[src/rtl/afe2256_lvds_pkg.sv]
// Shared types and defaults for the AFE2256 LVDS receive path.
package afe2256_lvds_pkg;

   typedef enum logic [1:0] {
      WAIT_ALIGN = 2'd0,
      WAIT_FRAME = 2'd1,
      ASSEMBLE   = 2'd2
   } recon_state_t;

   localparam int unsigned AFE2256_NIBBLE_W         = 4;
   localparam int unsigned AFE2256_SAMPLE_BITS      = 16;
   localparam int unsigned AFE2256_SAMPLES_PER_LINE = 256;

endpackage

[src/rtl/afe2256_sample_fifo.sv]
// First-word-fall-through FIFO: the head entry is visible on rdata_o whenever empty_o is low.
module afe2256_sample_fifo #(
   parameter  int unsigned WIDTH = 24,
   parameter  int unsigned DEPTH = 8,
   localparam int unsigned AW    = $clog2(DEPTH),
   localparam int unsigned LW    = AW + 1
) (
   input  logic             clkdiv,
   input  logic             rst_n,
   input  logic             push_i,
   input  logic [WIDTH-1:0] wdata_i,
   input  logic             pop_i,
   input  logic             flush_i,
   output logic [WIDTH-1:0] rdata_o,
   output logic [LW-1:0]    level_o,
   output logic             full_o,
   output logic             empty_o
);

   logic [WIDTH-1:0] mem_q [DEPTH];
   logic [LW-1:0]    wr_ptr_q;
   logic [LW-1:0]    rd_ptr_q;
   logic             wr_en;
   logic             rd_en;

   // Pointers carry one extra wrap bit so full and empty are distinguishable.
   assign level_o = wr_ptr_q - rd_ptr_q;
   assign full_o  = (level_o == LW'(DEPTH));
   assign empty_o = (level_o == '0);
   assign rd_en   = pop_i & ~empty_o & ~flush_i;
   assign wr_en   = push_i & (~full_o | rd_en) & ~flush_i;
   assign rdata_o = mem_q[rd_ptr_q[AW-1:0]];

   always_ff @(posedge clkdiv) begin
      if (wr_en) begin
         mem_q[wr_ptr_q[AW-1:0]] <= wdata_i;
      end
   end

   always_ff @(posedge clkdiv or negedge rst_n) begin
      if (!rst_n) begin
         wr_ptr_q <= '0;
         rd_ptr_q <= '0;
      end else if (flush_i) begin
         wr_ptr_q <= '0;
         rd_ptr_q <= '0;
      end else begin
         if (wr_en) wr_ptr_q <= wr_ptr_q + LW'(1);
         if (rd_en) rd_ptr_q <= rd_ptr_q + LW'(1);
      end
   end

endmodule

[src/rtl/afe2256_sample_reconstructor.sv]
// Assembles framed DDR nibbles into line-indexed ADC samples and queues them for the merger.
// Define AFE2256_RAMP_CHECK_EN to add the ramp_err_cnt_o test-pattern checker.
module afe2256_sample_reconstructor
   import afe2256_lvds_pkg::*;
#(
   parameter  int unsigned SAMPLE_BITS      = AFE2256_SAMPLE_BITS,
   parameter  int unsigned SAMPLES_PER_LINE = AFE2256_SAMPLES_PER_LINE,
   parameter  int unsigned FIFO_DEPTH       = 8,
   localparam int unsigned NPS   = SAMPLE_BITS / AFE2256_NIBBLE_W,
   localparam int unsigned CNT_W = $clog2(NPS),
   localparam int unsigned IDX_W = $clog2(SAMPLES_PER_LINE),
   localparam int unsigned LVL_W = $clog2(FIFO_DEPTH) + 1
) (
   input  logic                        clkdiv,
   input  logic                        rst_n,
   input  logic [AFE2256_NIBBLE_W-1:0] din_i,
   input  logic                        din_valid_i,
   input  logic                        frame_sync_i,
   input  logic                        bit_aligned_i,
   output logic [SAMPLE_BITS-1:0]      sample_data_o,
   output logic [IDX_W-1:0]            sample_idx_o,
   output logic                        line_start_o,
   output logic                        line_end_o,
   output logic                        sample_valid_o,
   input  logic                        sample_ready_i,
   output logic [LVL_W-1:0]            fifo_level_o,
   output logic                        frame_err_o,
`ifdef AFE2256_RAMP_CHECK_EN
   output logic [15:0]                 ramp_err_cnt_o,
`endif
   output logic                        overflow_o
);

   localparam int unsigned NW = AFE2256_NIBBLE_W;

   recon_state_t           state_q;
   logic [CNT_W-1:0]       cnt_q;
   logic [SAMPLE_BITS-1:0] sr_q;
   logic [IDX_W-1:0]       idx_q;
   logic                   frame_err_q;
   logic                   overflow_q;

   logic [SAMPLE_BITS-1:0]       sr_d;
   logic [SAMPLE_BITS-1:0]       sr_first_d;
   logic [SAMPLE_BITS-1:0]       sample_d;
   logic                         push_d;
   logic                         pop_d;
   logic                         drop_d;
   logic                         fifo_full;
   logic                         fifo_empty;
   logic [SAMPLE_BITS+IDX_W-1:0] fifo_head;

   // Nibble lands at the slot selected by cnt_q, MSB-first.
   always_comb begin
      sr_d = sr_q;
      for (int k = 0; k < NPS; k++) begin
         if (cnt_q == CNT_W'(k)) sr_d[SAMPLE_BITS-1-NW*k -: NW] = din_i;
      end
   end

   assign sr_first_d = {din_i, sr_q[SAMPLE_BITS-NW-1:0]};
   assign sample_d   = {sr_q[SAMPLE_BITS-1:NW], din_i};
   assign push_d     = bit_aligned_i && (state_q == ASSEMBLE) && din_valid_i &&
                       !frame_sync_i && (cnt_q == CNT_W'(NPS-1));
   assign pop_d      = ~fifo_empty & sample_ready_i;
   assign drop_d     = push_d & fifo_full & ~pop_d;

   always_ff @(posedge clkdiv or negedge rst_n) begin
      if (!rst_n) begin
         state_q     <= WAIT_ALIGN;
         cnt_q       <= '0;
         sr_q        <= '0;
         idx_q       <= '0;
         frame_err_q <= 1'b0;
         overflow_q  <= 1'b0;
      end else begin
         frame_err_q <= 1'b0;
         if (!bit_aligned_i) begin
            state_q    <= WAIT_ALIGN;
            cnt_q      <= '0;
            sr_q       <= '0;
            idx_q      <= '0;
            overflow_q <= 1'b0;
         end else begin
            if (drop_d) overflow_q <= 1'b1;
            case (state_q)
               WAIT_ALIGN: state_q <= WAIT_FRAME;
               WAIT_FRAME: begin
                  if (din_valid_i && frame_sync_i) begin
                     sr_q    <= sr_first_d;
                     cnt_q   <= CNT_W'(1);
                     state_q <= ASSEMBLE;
                  end
               end
               ASSEMBLE: begin
                  if (din_valid_i) begin
                     if (frame_sync_i) begin
                        // A mid-sample sync discards the partial sample and restarts here.
                        frame_err_q <= (cnt_q != '0);
                        sr_q        <= sr_first_d;
                        cnt_q       <= CNT_W'(1);
                     end else if (cnt_q == '0) begin
                        frame_err_q <= 1'b1;
                        state_q     <= WAIT_FRAME;
                     end else if (push_d) begin
                        cnt_q <= '0;
                        idx_q <= (idx_q == IDX_W'(SAMPLES_PER_LINE-1)) ? '0 : idx_q + IDX_W'(1);
                     end else begin
                        sr_q  <= sr_d;
                        cnt_q <= cnt_q + CNT_W'(1);
                     end
                  end
               end
               default: state_q <= WAIT_ALIGN;
            endcase
         end
      end
   end

   afe2256_sample_fifo #(
      .WIDTH (SAMPLE_BITS + IDX_W),
      .DEPTH (FIFO_DEPTH)
   ) u_fifo (
      .clkdiv  (clkdiv),
      .rst_n   (rst_n),
      .push_i  (push_d),
      .wdata_i ({sample_d, idx_q}),
      .pop_i   (pop_d),
      .flush_i (~bit_aligned_i),
      .rdata_o (fifo_head),
      .level_o (fifo_level_o),
      .full_o  (fifo_full),
      .empty_o (fifo_empty)
   );

   assign sample_valid_o = ~fifo_empty;
   assign sample_data_o  = fifo_empty ? '0 : fifo_head[SAMPLE_BITS+IDX_W-1:IDX_W];
   assign sample_idx_o   = fifo_empty ? '0 : fifo_head[IDX_W-1:0];
   assign line_start_o   = ~fifo_empty && (fifo_head[IDX_W-1:0] == '0);
   assign line_end_o     = ~fifo_empty && (fifo_head[IDX_W-1:0] == IDX_W'(SAMPLES_PER_LINE-1));
   assign frame_err_o    = frame_err_q;
   assign overflow_o     = overflow_q;

`ifdef AFE2256_RAMP_CHECK_EN
   logic [SAMPLE_BITS-1:0] ramp_ref_q;
   logic                   ramp_have_ref_q;
   logic [15:0]            ramp_err_cnt_q;
   logic                   ramp_wr_d;
   logic                   ramp_rearm_d;

   assign ramp_wr_d    = push_d & ~drop_d;
   // Any entry into WAIT_FRAME means the next sample only seeds the reference.
   assign ramp_rearm_d = (state_q == WAIT_ALIGN) ||
                         ((state_q == ASSEMBLE) && din_valid_i && !frame_sync_i && (cnt_q == '0));

   always_ff @(posedge clkdiv or negedge rst_n) begin
      if (!rst_n) begin
         ramp_ref_q      <= '0;
         ramp_have_ref_q <= 1'b0;
         ramp_err_cnt_q  <= '0;
      end else if (!bit_aligned_i) begin
         ramp_ref_q      <= '0;
         ramp_have_ref_q <= 1'b0;
         ramp_err_cnt_q  <= '0;
      end else if (ramp_rearm_d) begin
         ramp_have_ref_q <= 1'b0;
      end else if (ramp_wr_d) begin
         ramp_ref_q      <= sample_d;
         ramp_have_ref_q <= 1'b1;
         if (ramp_have_ref_q && (sample_d != ramp_ref_q + SAMPLE_BITS'(1)) &&
             (ramp_err_cnt_q != 16'hFFFF)) begin
            ramp_err_cnt_q <= ramp_err_cnt_q + 16'd1;
         end
      end
   end

   assign ramp_err_cnt_o = ramp_err_cnt_q;
`endif

endmodule

[config.mk]
export PLATFORM = ihp-sg13g2
export DESIGN_NAME = afe2256_sample_reconstructor
export DESIGN_NICKNAME = d
export VERILOG_FILES = /design/src/rtl/afe2256_lvds_pkg.sv /design/src/rtl/afe2256_sample_fifo.sv /design/src/rtl/afe2256_sample_reconstructor.sv
export SDC_FILE = /design/constraint.sdc
export NUM_CORES = 1
export LEC_CHECK = 0
export BUFFER_PORTS_ARGS = -buffer_cell sg13g2_buf_4
export CAP_MARGIN = 10
export CORE_ASPECT_RATIO = 0.75
export CORE_MARGIN = 20
export CORE_UTILIZATION = 61
export DETAILED_ROUTE_END_ITERATION = 8
export PLACE_DENSITY = 0.82
export SLEW_MARGIN = 5
export SYNTH_ARGS = -nofsm -noshare
export SYNTH_HDL_FRONTEND = slang
export SYNTH_SLANG_ARGS = --single-unit
[constraint.sdc]
create_clock -name clkdiv -period 1.9 [get_ports clkdiv]
set_input_delay 0.475 -clock clkdiv [delete_from_list [all_inputs] [get_ports clkdiv]]
set_output_delay 0.475 -clock clkdiv [all_outputs]
set_load 0.05 [all_outputs]
# ---- After elaboration in Yosys (flattened, before gate mapping)
# Memory sizes are Yosys's and may differ from the RTL's.
# Cells that the tools add are included.
dict set report word_totals {
  regBits 34
  ramBits 192
  word_cells 118
  n_memories 1
}
# name words word_bits rd rd_clocked_by_memory_dff wr line_no
set memory_table {}
lappend memory_table {u_fifo.mem_q 8 24 1 0 1 afe2256_sample_fifo.sv:20} ;# logic [WIDTH-1:0] mem_q [DEPTH];
dict set report op_classes {
  add_sub_neg 5
  eq_ne 27
  muxes 45
  bitwise 11
  n_reduce_logical 19
}
# operator n
set op_table {}
lappend op_table {{16-bit 2-to-1 mux} 5}
lappend op_table {{8-bit 2-to-1 mux} 8}
lappend op_table {{16-bit case mux with 2 select lines} 1}
lappend op_table {{4-bit 2-to-1 mux} 7}
lappend op_table {{12-bit 2-to-1 mux} 2}
lappend op_table {{2-bit 2-to-1 mux} 11}
lappend op_table {{8-bit == test (second input constant)} 2}
lappend op_table {{3-bit inequality test (second input constant)} 5}
lappend op_table {{2-bit by 1-bit inequality test with 1-bit output (second input constant)} 7}
lappend op_table {{7-bit AND reduction} 2}
lappend op_table {{4-bit AND reduction} 3}
lappend op_table {{2-bit inequality test (second input constant)} 5}
lappend op_table {{1-bit 2-to-1 mux} 9}
lappend op_table {{4-bit by 1-bit adder with 4-bit output (second input constant)} 2}
lappend op_table {{8-bit by 1-bit adder with 8-bit output (second input constant)} 1}
lappend op_table {{8-bit zero test} 1}
lappend op_table {{1-bit AND} 7}
lappend op_table {{1-bit logical AND} 7}
lappend op_table {{2-bit == test (second input constant)} 3}
lappend op_table {{2-bit case mux with 3 select lines} 1}
lappend op_table {{5-bit AND reduction} 1}
lappend op_table {{2-bit by 1-bit == test with 1-bit output (second input constant)} 2}
lappend op_table {{4-bit == test (second input constant)} 1}
lappend op_table {{2-bit zero test} 2}
lappend op_table {{10 further kinds} 12}

# ---- Depth between registers and ports, before layout
# Gate-level depths: netlist (run 1).
dict set report depth {
  ltp_word 11
  ltp_mapped 10
}

# ---- Cells and area by module
# From an unflattened synthesis (run 1), not the netlist that was laid out.
dict set report hier_totals {
  cells_unflattened 789
  hier_area_um2 20232.3
}
# module n_inst cells_per_inst area_each_um2 seq_area_each_um2
set by_module_without_submodules {}
lappend by_module_without_submodules {afe2256_sample_fifo 1 621 17534.3 9797.8}
lappend by_module_without_submodules {afe2256_sample_reconstructor 1 168 2697.9 1273.7}

# ---- Worst setup path after synthesis (run 1)
# No wires, ideal clock.
dict set report synth_path {
  kind {reg-to-output}
  from {register u_fifo.rd_ptr_q[1]}
  to {output line_end_o}
  arrival_time_ns 1.467
  setup_slack_ns -0.042
  path_stages_with_launch 8
  path_buffers 2
  path_cell_list {dfrbpq_1 -> buf_16 -> xnor2_1 -> and4_1 -> buf_1 -> inv_1 -> and2_1 -> and4_1}
}
dict set report synth_between {
  elab_chain_len 4
}
# element line_no
set synth_lines {}
lappend synth_lines {{start, declared} afe2256_sample_fifo.sv:22} ;# logic [LW-1:0] rd_ptr_q;
lappend synth_lines {{start signal, assigned} afe2256_sample_fifo.sv:49} ;# if (rd_en) rd_ptr_q <= rd_ptr_q + LW'(1);
lappend synth_lines {{4-bit subtractor} afe2256_sample_fifo.sv:27} ;# assign level_o = wr_ptr_q - rd_ptr_q;
lappend synth_lines {{4-bit zero test} afe2256_sample_fifo.sv:29} ;# assign empty_o = (level_o == '0);
lappend synth_lines {{1-bit NOT} n/a}
lappend synth_lines {{net sample_valid_o} afe2256_sample_reconstructor.sv:24} ;# output logic sample_valid_o,
lappend synth_lines {{1-bit logical AND} afe2256_sample_reconstructor.sv:140} ;# assign line_end_o = ~fifo_empty && (fifo_head[IDX_W-1:0] == IDX_W'(SAMPLES_PER_LINE-1));
lappend synth_lines {{end, declared} afe2256_sample_reconstructor.sv:23} ;# output logic line_end_o,
# The timed path passes the listed nets, and every way through them passes these cells.

# ---- Final worst setup path (run 1)
dict set report layout_path {
  from {register u_fifo.rd_ptr_q[0]}
  to {output line_start_o}
}
dict set report layout_between {
  elab_chain_len 4
}
# element line_no
set layout_lines {}
lappend layout_lines {{4-bit subtractor} afe2256_sample_fifo.sv:27}
lappend layout_lines {{4-bit zero test} afe2256_sample_fifo.sv:29}
lappend layout_lines {{1-bit NOT} afe2256_sample_reconstructor.sv:139} ;# assign line_start_o = ~fifo_empty && (fifo_head[IDX_W-1:0] == '0);
lappend layout_lines {{1-bit logical AND (*)} afe2256_sample_reconstructor.sv:139}
lappend layout_lines {{end, declared} afe2256_sample_reconstructor.sv:22} ;# output logic line_start_o,
# Mark *: on every way between the ends. The rest lies on a longest branch, timed or not.

==> results of run 1 <==
## per-layer routing
layer / GRT usage [%] / vias up / routed length, um
Metal3: 18.23 / 278 / 18920
Metal2: 23.41 / 3675 / 19240
Metal4: 0.1666 / 10 / 1332
Metal5: 0.09811 / - / 89
Metal1: - / 3898 / -
## layout make-up
type / count / area share [%]
multi-input combinational: 557 / 32.01
sequential: 226 / 44.61
inverter: 12 / 0.2995
clock buffer: 42 / 6.882
timing repair buffer: 202 / 10.59
tie: 192 / 5.611
## cells in the mapped netlist
| library cell | instances |
|---|---|
| a22oi_1 | 4 |
| nand4_1 | 7 |
| or3_1 | 6 |
| dfrbpq_1 | 226 |
| buf_8 | 28 |
| nand3b_1 | 5 |
| buf_16 | 3 |
| mux4_1 | 48 |
| buf_2 | 20 |
| xor2_1 | 6 |
| nor2_1 | 27 |
| or2_1 | 1 |
| a21oi_1 | 26 |
| inv_1 | 11 |
| a21o_1 | 2 |
| nand2_1 | 53 |
| xnor2_1 | 13 |
| nor2b_2 | 1 |
| nor4_1 | 7 |
| mux2_1 | 135 |
| buf_4 | 16 |
| and2_1 | 17 |
| a221oi_1 | 2 |
| nand2b_1 | 19 |
| nor3_1 | 4 |
| nor2b_1 | 8 |
| nor3_2 | 1 |
| buf_1 | 37 |
| o21ai_1 | 154 |
| inv_2 | 1 |
| and4_1 | 2 |
| nor4_2 | 2 |
| a21oi_2 | 1 |
| tiehi | 1 |
| nand3_1 | 4 |
| or4_1 | 2 |
## where the power goes
part	total (uW)	internal, uW	switching [uW]
clock network	4280	2860	1420
registers	6480	6460	16.0
logic	133	30.6	102
## per-stage QoR
step / cell area, sq um / cells / power, uW / hold slack, ps
2_1_floorplan: 21800 / 1091 / 6609 / 269.3
3_3_place_gp: 22150 / 1151 / 6644 / 279.6
3_5_place_dp: 22150 / 1151 / 6648 / 285.2
4_1_cts: 24180 / 1211 / 10890 / 292.2
5_1_grt: 24840 / 1231 / 11070 / 302.4
6_report: 24840 / 1231 / 10890 / 291.6
## timing repair
item / CTS / global route
setup endpoints to repair: 44 / 54
setup buffers: 19 / 23
gates resized for setup: 33 / 75
cloned: 0 / 0
pin swaps: 10 / 11
## cells by family after synthesis
| family | count (synthesis) | synth area share (%) |
|---|---|---|
| buffers and inverters | 116 | 7.575 |
| AND/OR/NAND/NOR | 166 | 7.272 |
| multiplexers | 183 | 20.96 |
| AO/OA/AOI/OAI | 189 | 8.552 |
| flip-flops | 226 | 54.25 |
| XOR/XNOR | 19 | 1.351 |
| other | 1 | 0.03556 |
## sequential cells by signal (all words and copies together) (netlist names)
register         cells
frame_err_o          1
cnt_q                2
u_fifo.mem_q       192
sr_q                12
u_fifo.rd_ptr_q      4
u_fifo.wr_ptr_q      4
state_q              2
idx_q                8
overflow_o           1
## worst reg2reg max path, delay by kind of cell (launching register included)
kind	cells	stage delay, ps
and+or+nand+nor	1	140
AOI/OAI and AO/OA	3	310
buffers and inverters	6	900
DFF	1	250
xor gates and xnor gates	1	130
## worst paths after layout
kind                                            endpoint  slack, ps                            from  cells after the start
setup reg to reg           u_fifo.mem_q[1][11]$_DFFE_PP_         30  u_fifo.rd_ptr_q[0]$_DFFE_PN0P_                     11
hold reg to reg             u_fifo.mem_q[1][3]$_DFFE_PP_        290    u_fifo.mem_q[1][3]$_DFFE_PP_                      2
max in group asynchronous           idx_q[7]$_DFFE_PN0P_       1200                           rst_n                      2
hold / removal              u_fifo.mem_q[1][3]$_DFFE_PP_        290    u_fifo.mem_q[1][3]$_DFFE_PP_                      2
min in group asynchronous           idx_q[1]$_DFFE_PN0P_        400                           rst_n                      1
setup / recovery                            line_start_o        -40  u_fifo.rd_ptr_q[0]$_DFFE_PN0P_                      6
==> reports/qor.csv, run 1 <==
metric;value;unit
outcome;finished, violations left;
failing checks;setup timing;
Residual DRC;0;
count of different cell masters after synthesis;36;
kind of cell adding the most delay to the critical path;multiplexers;
Bufs on Longest Clock Path;3;
DIE HEIGHT;198.4;um
worst path bufs/invs;2;
Slew @ Worst Pin;370.0;ps
CP max stage cell;dfrbpq_2;
synth top area cells;dfrbpq_1 54%, mux2_1 12%, mux4_1 9.0%;
via count;7861;
fraction of layout cells with a size suffix above 1;16.57;%
top-area cell type share of the netlist area;54.25;%
final net count;1239;
die width;251.2;um
most common cell after layout, fill and taps aside;dfrbpq_1;
TritonRoute pass-1 iters;4;
grt total ovfl;0;
gpl congestion;0.4958;
initial antenna violation count;0;
dpl hpwl;28370;um
Setup Skew;7.308;ps
core region area;0.03266;sq mm
DRT antenna net count;0;
Worst path max stage delay;250;ps
period utilization;102.2;%
Filler cells;1190;
CP max FO;8;
CP required;1420;ps
Critical Path Start Type;register;
Hold Vio Cnt, Final;0;
port buffer count;42;
Final WS setup;-41.09;ps
register area;0.01108;sq mm
vias per cell;6.386;
RSZ-0062 raised after global routing;yes;
WL final;39580;um
clk slew on worst S/H paths;30;ps
Total GRT Usage;10.36;%
sequence of cells on the critical path;buf_2, mux4_1, mux2_2, nor4_2, nor2b_2, buf_8;
Syn. warnings;1;
multi-input logic area;0.007951;sq mm
Pleak;0.7019;uW
max-slew violation count;0;
CTS Sinks;226;
largest net degree at the start of global routing;9;
Tapcells;0;
VDD IR max;6.890;mV
routed len/inst;32.15;um
pre-CTS WS;0.7245;ps
max-fanout violation count;0;
CTS tree;built;
class of the most critical setup path;register to output pin;
sequential area share after synthesis;54.25;%
Worst-Skew Late Latency;290;ps
ant diodes;0;
CP Data Arrival Time;1470;ps
Max Freq;515.2;MHz
H-tree depth;3;
FP Rows;41;
Fin Setup TNS;-157.5;ps
Slew headroom;85.24;%
final setup vio count;11;
vias in the first global route;8209;
IO Pins;43;
Hold Crit Class;register to register;
maxcap violations;0;
root buffer cell;buf_8;
syn avg cell area;22.68;sq um
synthesized flop and latch total;226;
Post-Syn Area;0.02041;sq mm
Worst Setup End Kind;output pin;
PD cells;438.6;mW/mm^2
CTS Buf Count;38;
area leader, netlist;dfrbpq_1;
hold_buf cts;0;
Area Growth Syn to Fin;21.69;%
Tmin final;1941;ps
DIE AREA;0.04984;sq mm
Gate Count Post-Synth;900;
initial core utilization;62.49;%
most frequent cells in the layout;222 x dfrbpq_1, 192 x tiehi, 154 x o21ai_1, 134 x mux2_1, 89 x buf_1;
first-pass GRT wire length;59760;um
Final Util;76.05;%
DR iter-0 viols;364;
Power figures use the tool's default switching activity.
==> run 2: changes to the inputs <==
ABC_CLOCK_PERIOD_IN_PS = 1900   (was unset)
GPL_TIMING_DRIVEN = 0   (was unset)
RECOVER_POWER = 25   (was unset)
==> reports/qor.csv, run 2 (same netlist as run 1, synthesis figures left out) <==
metric;value;unit;change
outcome;finished, violations left;;
failing checks;setup timing;;
critical path endpoint;line_start_o;;
Pleak;0.6609;uW;-5.8%
CTS tree;built;;
CP required;1420;ps;about the same
CP Data Arrival Time;1580;ps;+110 ps
Hold Vio Cnt, Final;0;;unchanged
Worst Setup End Kind;output pin;;
CTS Buf Count;38;;unchanged
core region area;0.03266;sq mm;unchanged
Overall Power;10980;uW;+0.77%
DRT antenna net count;0;;unchanged
routed wl Metal3;22500;um;+19%
H-tree depth;3;;unchanged
final net count;1286;;+3.8%
IO Pins;43;;unchanged
Final WS setup;-155.4;ps;-114.3 ps
port buffer count;36;;-14%
max-slew violation count;0;;unchanged
first-pass GRT wire length;70770;um;+18%
period utilization;108.2;%;+6.0 points
Tapcells;0;;unchanged
wl on Metal2;24850;um;+29%
FP Rows;41;;unchanged
grt total ovfl;0;;unchanged
Slew headroom;67.29;%;-18 points
CP max FO;3;;-5
RSZ-0062 raised after global routing;yes;;
via count;8840;;+12%
max FFs per register;192;;unchanged
vias in the first global route;8668;;+5.6%
final setup vio count;82;;+71
root buffer cell;buf_8;;
PD cells;416.0;mW/mm^2;-5.1%
TritonRoute pass-1 iters;5;;+1
CTS Sinks;226;;unchanged
Critical Path Start Type;register;;
VDD IR max;10.16;mV;+47%
Area Growth Syn to Fin;29.27;%;
Total GRT Usage;12.68;%;+2.3 points
ant diodes;0;;unchanged
gpl congestion;0.4908;;-1.0%
Worst-Skew Late Latency;290;ps;about the same
DIE AREA;0.04984;sq mm;unchanged
hold_buf cts;0;;unchanged
initial core utilization;62.49;%;unchanged
R2R setup slack;-130;ps;-160 ps
launch point of the worst reg-to-reg path;u_fifo.rd_ptr_q[1]$_DFFE_PN0P_;;
most frequent cells in the layout;222 x dfrbpq_1, 192 x tiehi, 154 x o21ai_1, 133 x mux2_1, 89 x buf_1;;
CP Launch Point;u_fifo.rd_ptr_q[1]$_DFFE_PN0P_;;
worst reg2reg path endpoint;u_fifo.mem_q[6][9]$_DFFE_PP_;;
hold path cells;2;;unchanged
class of the most critical setup path;register to output pin;;
max-fanout violation count;0;;unchanged
routed len/inst;40.19;um;+25%
Slew @ Worst Pin;820.2;ps;+450.1 ps
most common cell after layout, fill and taps aside;dfrbpq_1;;
fraction of layout cells with a size suffix above 1;20.34;%;+3.8 points
die width;251.2;um;unchanged
vias per cell;6.917;;+8.3%
reg2reg path depth;11;;unchanged
dpl hpwl;32900;um;+16%
maxcap violations;0;;unchanged
clk slew on worst S/H paths;30;ps;about the same
WL final;51360;um;+30%
DIE HEIGHT;198.4;um;unchanged
largest net degree at the start of global routing;9;;unchanged
Bufs on Longest Clock Path;3;;unchanged
DR iter-0 viols;685;;+88%
initial antenna violation count;0;;unchanged
Max Freq;486.5;MHz;-5.6%
Setup Skew;13.77;ps;+6.463 ps
Residual DRC;0;;unchanged
Hold Crit Class;register to register;;
smallest hold slack;296.4;ps;+4.804 ps
Tmin final;2055;ps;+114.3 ps
Metal4 wire length;3780;um;+180%
run 2: worst max-delay path, stage by stage, from the launching register on:
cell	delay (ps)
dfrbpq_2	220
buf_16	90
buf_16	70
buf_2	90
mux4_1	240
mux2_1	180
nor4_2	150
nor2b_2	150
buf_8	100
run 2: timing repair:
| action | 4_1_cts | 5_1_grt |
|---|---|---|
| gates resized for setup | 176 | 55 |
| endpoints found under the setup margin | 176 | 148 |
| cloned | 0 | 0 |
| setup buffers | 32 | 14 |
| pin swaps | 29 | 14 |
run 2: power by group:
group | internal [uW] | total, uW | switching (uW)
Sequential | 6460 | 6460 | 3.31
Combinational | 30.6 | 160 | 129
Clock | 2870 | 4350 | 1490
run 2: final cells by class:
cell class | count | area (sq um)
tie cells | 192 | 1393
clock buffers | 42 | 1709
repair buffers | 149 | 2399
multi-input cells | 557 | 7996
flip-flops and latches | 226 | 11080
fillers | 1031 | 6276
inverters | 12 | 81.65
plain buffers | 100 | 1724
run 2: through the flow:
| step | setup WS [ps] | cell area [sq um] | utilization (%) | instances | TNS [ps] |
|---|---|---|---|---|---|
| after floorplan | 44.88 | 21800 | - | 1091 | 0 |
| after CTS | -103.2 | 26090 | 79.88 | 1268 | -805.8 |
| after global placement | -133.7 | 22320 | 68.35 | 1127 | -1294 |
| final | -155.4 | 26380 | 80.78 | 1278 | -5140 |
| after detailed placement | -859.3 | 22810 | 69.86 | 1195 | -42160 |
| after global routing | -220.6 | 26380 | 80.78 | 1278 | -13200 |
run 2: layer usage:
| metal | global-route usage (%) | up-vias | part of all wire (%) |
|---|---|---|---|
| Metal2 | 29.77 | 4296 | 48 |
| Metal5 | 0 | - | 0.45 |
| Metal1 | - | 4007 | - |
| Metal4 | 0.7715 | 14 | 7.4 |
| Metal3 | 21.10 | 523 | 44 |
run 2: worst min path at each step:
stage	startpoint	end
after floorplan	u_fifo.mem_q[1][17]$_DFFE_PP_	u_fifo.mem_q[1][17]$_DFFE_PP_
after global placement	u_fifo.mem_q[2][6]$_DFFE_PP_	u_fifo.mem_q[2][6]$_DFFE_PP_
after detailed placement	u_fifo.mem_q[1][14]$_DFFE_PP_	u_fifo.mem_q[1][14]$_DFFE_PP_
after CTS	u_fifo.mem_q[1][14]$_DFFE_PP_	u_fifo.mem_q[1][14]$_DFFE_PP_
after global routing	u_fifo.mem_q[1][14]$_DFFE_PP_	u_fifo.mem_q[1][14]$_DFFE_PP_
final	u_fifo.mem_q[1][14]$_DFFE_PP_	u_fifo.mem_q[1][14]$_DFFE_PP_
==> run 3: changes to the inputs <==
SYNTH_HIERARCHICAL = 1   (was unset)
==> reports/qor.csv, run 3 <==
metric;value;unit;change
RSZ-0062 raised after global routing;yes;;
via count;7166;;-19%
synthesized flop and latch total;226;;unchanged
vias per cell;6.199;;-10%
IO Pins;43;;unchanged
root buffer cell;buf_8;;
initial core utilization;62.24;%;-0.26 points
Slew @ Worst Pin;407.0;ps;-413.2 ps
core region area;0.03251;sq mm;-0.46%
Total GRT Usage;10.33;%;-2.4 points
CP required;1420;ps;about the same
Setup Skew;10.21;ps;-3.557 ps
vias in the first global route;7477;;-14%
max-fanout violation count;0;;unchanged
Final Util;79.31;%;-1.5 points
CTS Sinks;226;;unchanged
Worst-Skew Late Latency;290;ps;about the same
port buffer count;41;;+14%
cell-internal power;9347;uW;about the same
Hold Crit Class;register to register;;
Tapcells;0;;unchanged
period utilization;115.7;%;+7.5 points
Worst Setup End Kind;output pin;;
clock power share;39.5;%;-0.2 points
maxcap violations;0;;unchanged
CP Data Arrival Time;1720;ps;+140 ps
smallest hold slack;302.1;ps;+5.663 ps
CP max FO;7;;+4
CTS Buf Count;38;;unchanged
class of the most critical setup path;register to output pin;;
first-pass GRT wire length;57410;um;-19%
power share of the sequential group;59.2;%;+0.3 points
Gate Count Post-Synth;789;;-12%
die width;250.3;um;-0.36%
max FFs per register;192;;unchanged
initial antenna violation count;0;;unchanged
top-area cell type share of the netlist area;54.72;%;+0.47 points
Hold Vio Cnt, Final;0;;unchanged
sw frac;14.27;%;-0.49 points
sequential area share after synthesis;54.72;%;+0.47 points
Non-Filler Instances;1156;;-9.5%
gpl congestion;0.4663;;-5.0%
synth top area cells;dfrbpq_1 55%, mux2_1 20%, mux4_1 9.0%;;
ant diodes;0;;unchanged
routed len/inst;35.03;um;-13%
top post-synthesis cells by count;226 x dfrbpq_1, 225 x mux2_1, 48 x mux4_1, 45 x buf_1, 32 x nor2b_1;;
max-slew violation count;0;;unchanged
fraction of layout cells with a size suffix above 1;18.25;%;-2.1 points
pre-CTS WS;-950.0;ps;-90.71 ps
DRT antenna net count;0;;unchanged
hold_buf cts;0;;unchanged
Post-Syn Area;0.02023;sq mm;-0.86%
ys flop type;dfrbpq_1;;
most frequent cells in the layout;223 x dfrbpq_1, 220 x mux2_1, 192 x tiehi, 78 x buf_1, 69 x buf_8;;
final net count;1164;;-9.5%
Syn. warnings;4;;+3
largest net degree at the start of global routing;9;;unchanged
most common cell in the netlist;dfrbpq_1;;
Overall Power;10900;uW;-0.65%
Bufs on Longest Clock Path;3;;unchanged
DR iter-0 viols;352;;-49%
Residual DRC;0;;unchanged
Tmin final;2199;ps;+143.2 ps
final setup vio count;143;;+74%
PD cells;422.9;mW/mm^2;+1.7%
Critical Path Start Type;register;;
most common cell after layout, fill and taps aside;dfrbpq_1;;
Pleak;0.6737;uW;+1.9%
outcome;finished, violations left;;
dpl hpwl;27670;um;-16%
P_sw;1557;uW;-3.9%
Area Growth Syn to Fin;27.43;%;
WL final;40500;um;-21%
failing checks;setup timing;;
TritonRoute pass-1 iters;4;;-1
R2R setup slack;-10;ps;+120 ps
share of total power in combinational logic;1.2;%;-0.3 points
Cells after DPL;1067;;-11%
FP Rows;41;;unchanged
area leader, netlist;dfrbpq_1;;
syn avg cell area;25.64;sq um;+13%
count of different cell masters after synthesis;36;;unchanged
DIE AREA;0.04949;sq mm;-0.71%
H-tree depth;3;;unchanged
Slew headroom;83.77;%;+16 points
clk slew on worst S/H paths;30;ps;about the same
Max Freq;454.9;MHz;-6.5%
DIE HEIGHT;197.7;um;-0.35%
Final WS setup;-298.5;ps;-143.2 ps
CTS tree;built;;
Filler cells;1066;;+3.4%
grt total ovfl;0;;unchanged
VDD IR max;3.783;mV;-63%
[run 3: cell types whose count changed after synthesis, sizes merged, moves of 3 or more]
cell,delta
a21oi,-5
and2,-9
buf,-24
mux2,+90
nand2,-35
nand2b,-5
nand3b,-3
nor2b,+24
o21ai,-143
or3,-6
xnor2,+3
[run 3: worst paths after layout]
path / startpoint / endpoint / cells after the start
max: u_fifo/rd_ptr_q[2]$_DFFE_PN0P_ / line_start_o / 10
min: overflow_o$_DFFE_PN0P_ / overflow_o$_DFFE_PN0P_ / 2
max reg2reg: state_q[0]$_DFFE_PN0P_ / u_fifo/mem_q[0][21]$_DFFE_PP_ / 14
min reg2reg: overflow_o$_DFFE_PN0P_ / overflow_o$_DFFE_PN0P_ / 2
max in group asynchronous: rst_n / sr_q[10]$_DFFE_PN0P_ / 3
min in group asynchronous: rst_n / idx_q[6]$_DFFE_PN0P_ / 2
[run 3: layer usage]
layer	routed length, um	vias up	share of wire, %	track usage (%)
Metal1	-	3607	-	-
Metal5	24	-	0.059	0
Metal4	1185	4	2.9	0.07955
Metal2	21030	3376	52	24.19
Metal3	18260	179	45	17.68
[run 3: through the flow]
stage,instance area [sq um],TNS (ps)
after detailed placement,22620,-153570
final,25780,-8413
after floorplan,21690,0
after global routing,25780,-21220
after global placement,22290,-36760
after CTS,25500,-939.9
[run 3: area by class of cell]
| type | instances | area (sq um) | share of cell area, % |
|---|---|---|---|
| plain buffers | 77 | 1422 | 5.517 |
| inverters | 10 | 63.50 | 0.2463 |
| repair buffers | 137 | 2172 | 8.424 |
| flip-flops and latches | 226 | 11080 | 42.96 |
| tie cells | 192 | 1393 | 5.405 |
| clock buffers | 42 | 1709 | 6.629 |
| multi-input cells | 472 | 7945 | 30.82 |
[run 3: cell families after synthesis]
group,synth area share (%)
multiplexers,29.22
flip-flops,54.72
AND/OR/NAND/NOR,6.233
buffers and inverters,6.439
AO/OA/AOI/OAI,1.919
XOR/XNOR,1.435
other,0.03587
[run 3: critical path, stage by stage (launching register included)]
cell and delay [ps]:
dfrbpq_1 180, buf_8 100, buf_16 80, buf_16 70, buf_8 70, mux4_1 240
mux2_1 180, inv_1 100, nand3b_1 130, nor4_2 140, buf_8 130
[run 3: power by group through the flow]
stage               sequential, uW  combinational (uW)  clock [uW]
floorplan                     6510                78.8           0
global placement              6510                 115           0
detailed placement            6510                 123           0
CTS                           6460                 124        4300
global route                  6460                 149        4500
finish                        6460                 134        4310
[run 3: repair_timing]
action,CTS,global route
setup endpoints to repair,230,164
setup buffers,37,18
pin swaps,10,7
gates resized for setup,146,38
gates cloned,0,0
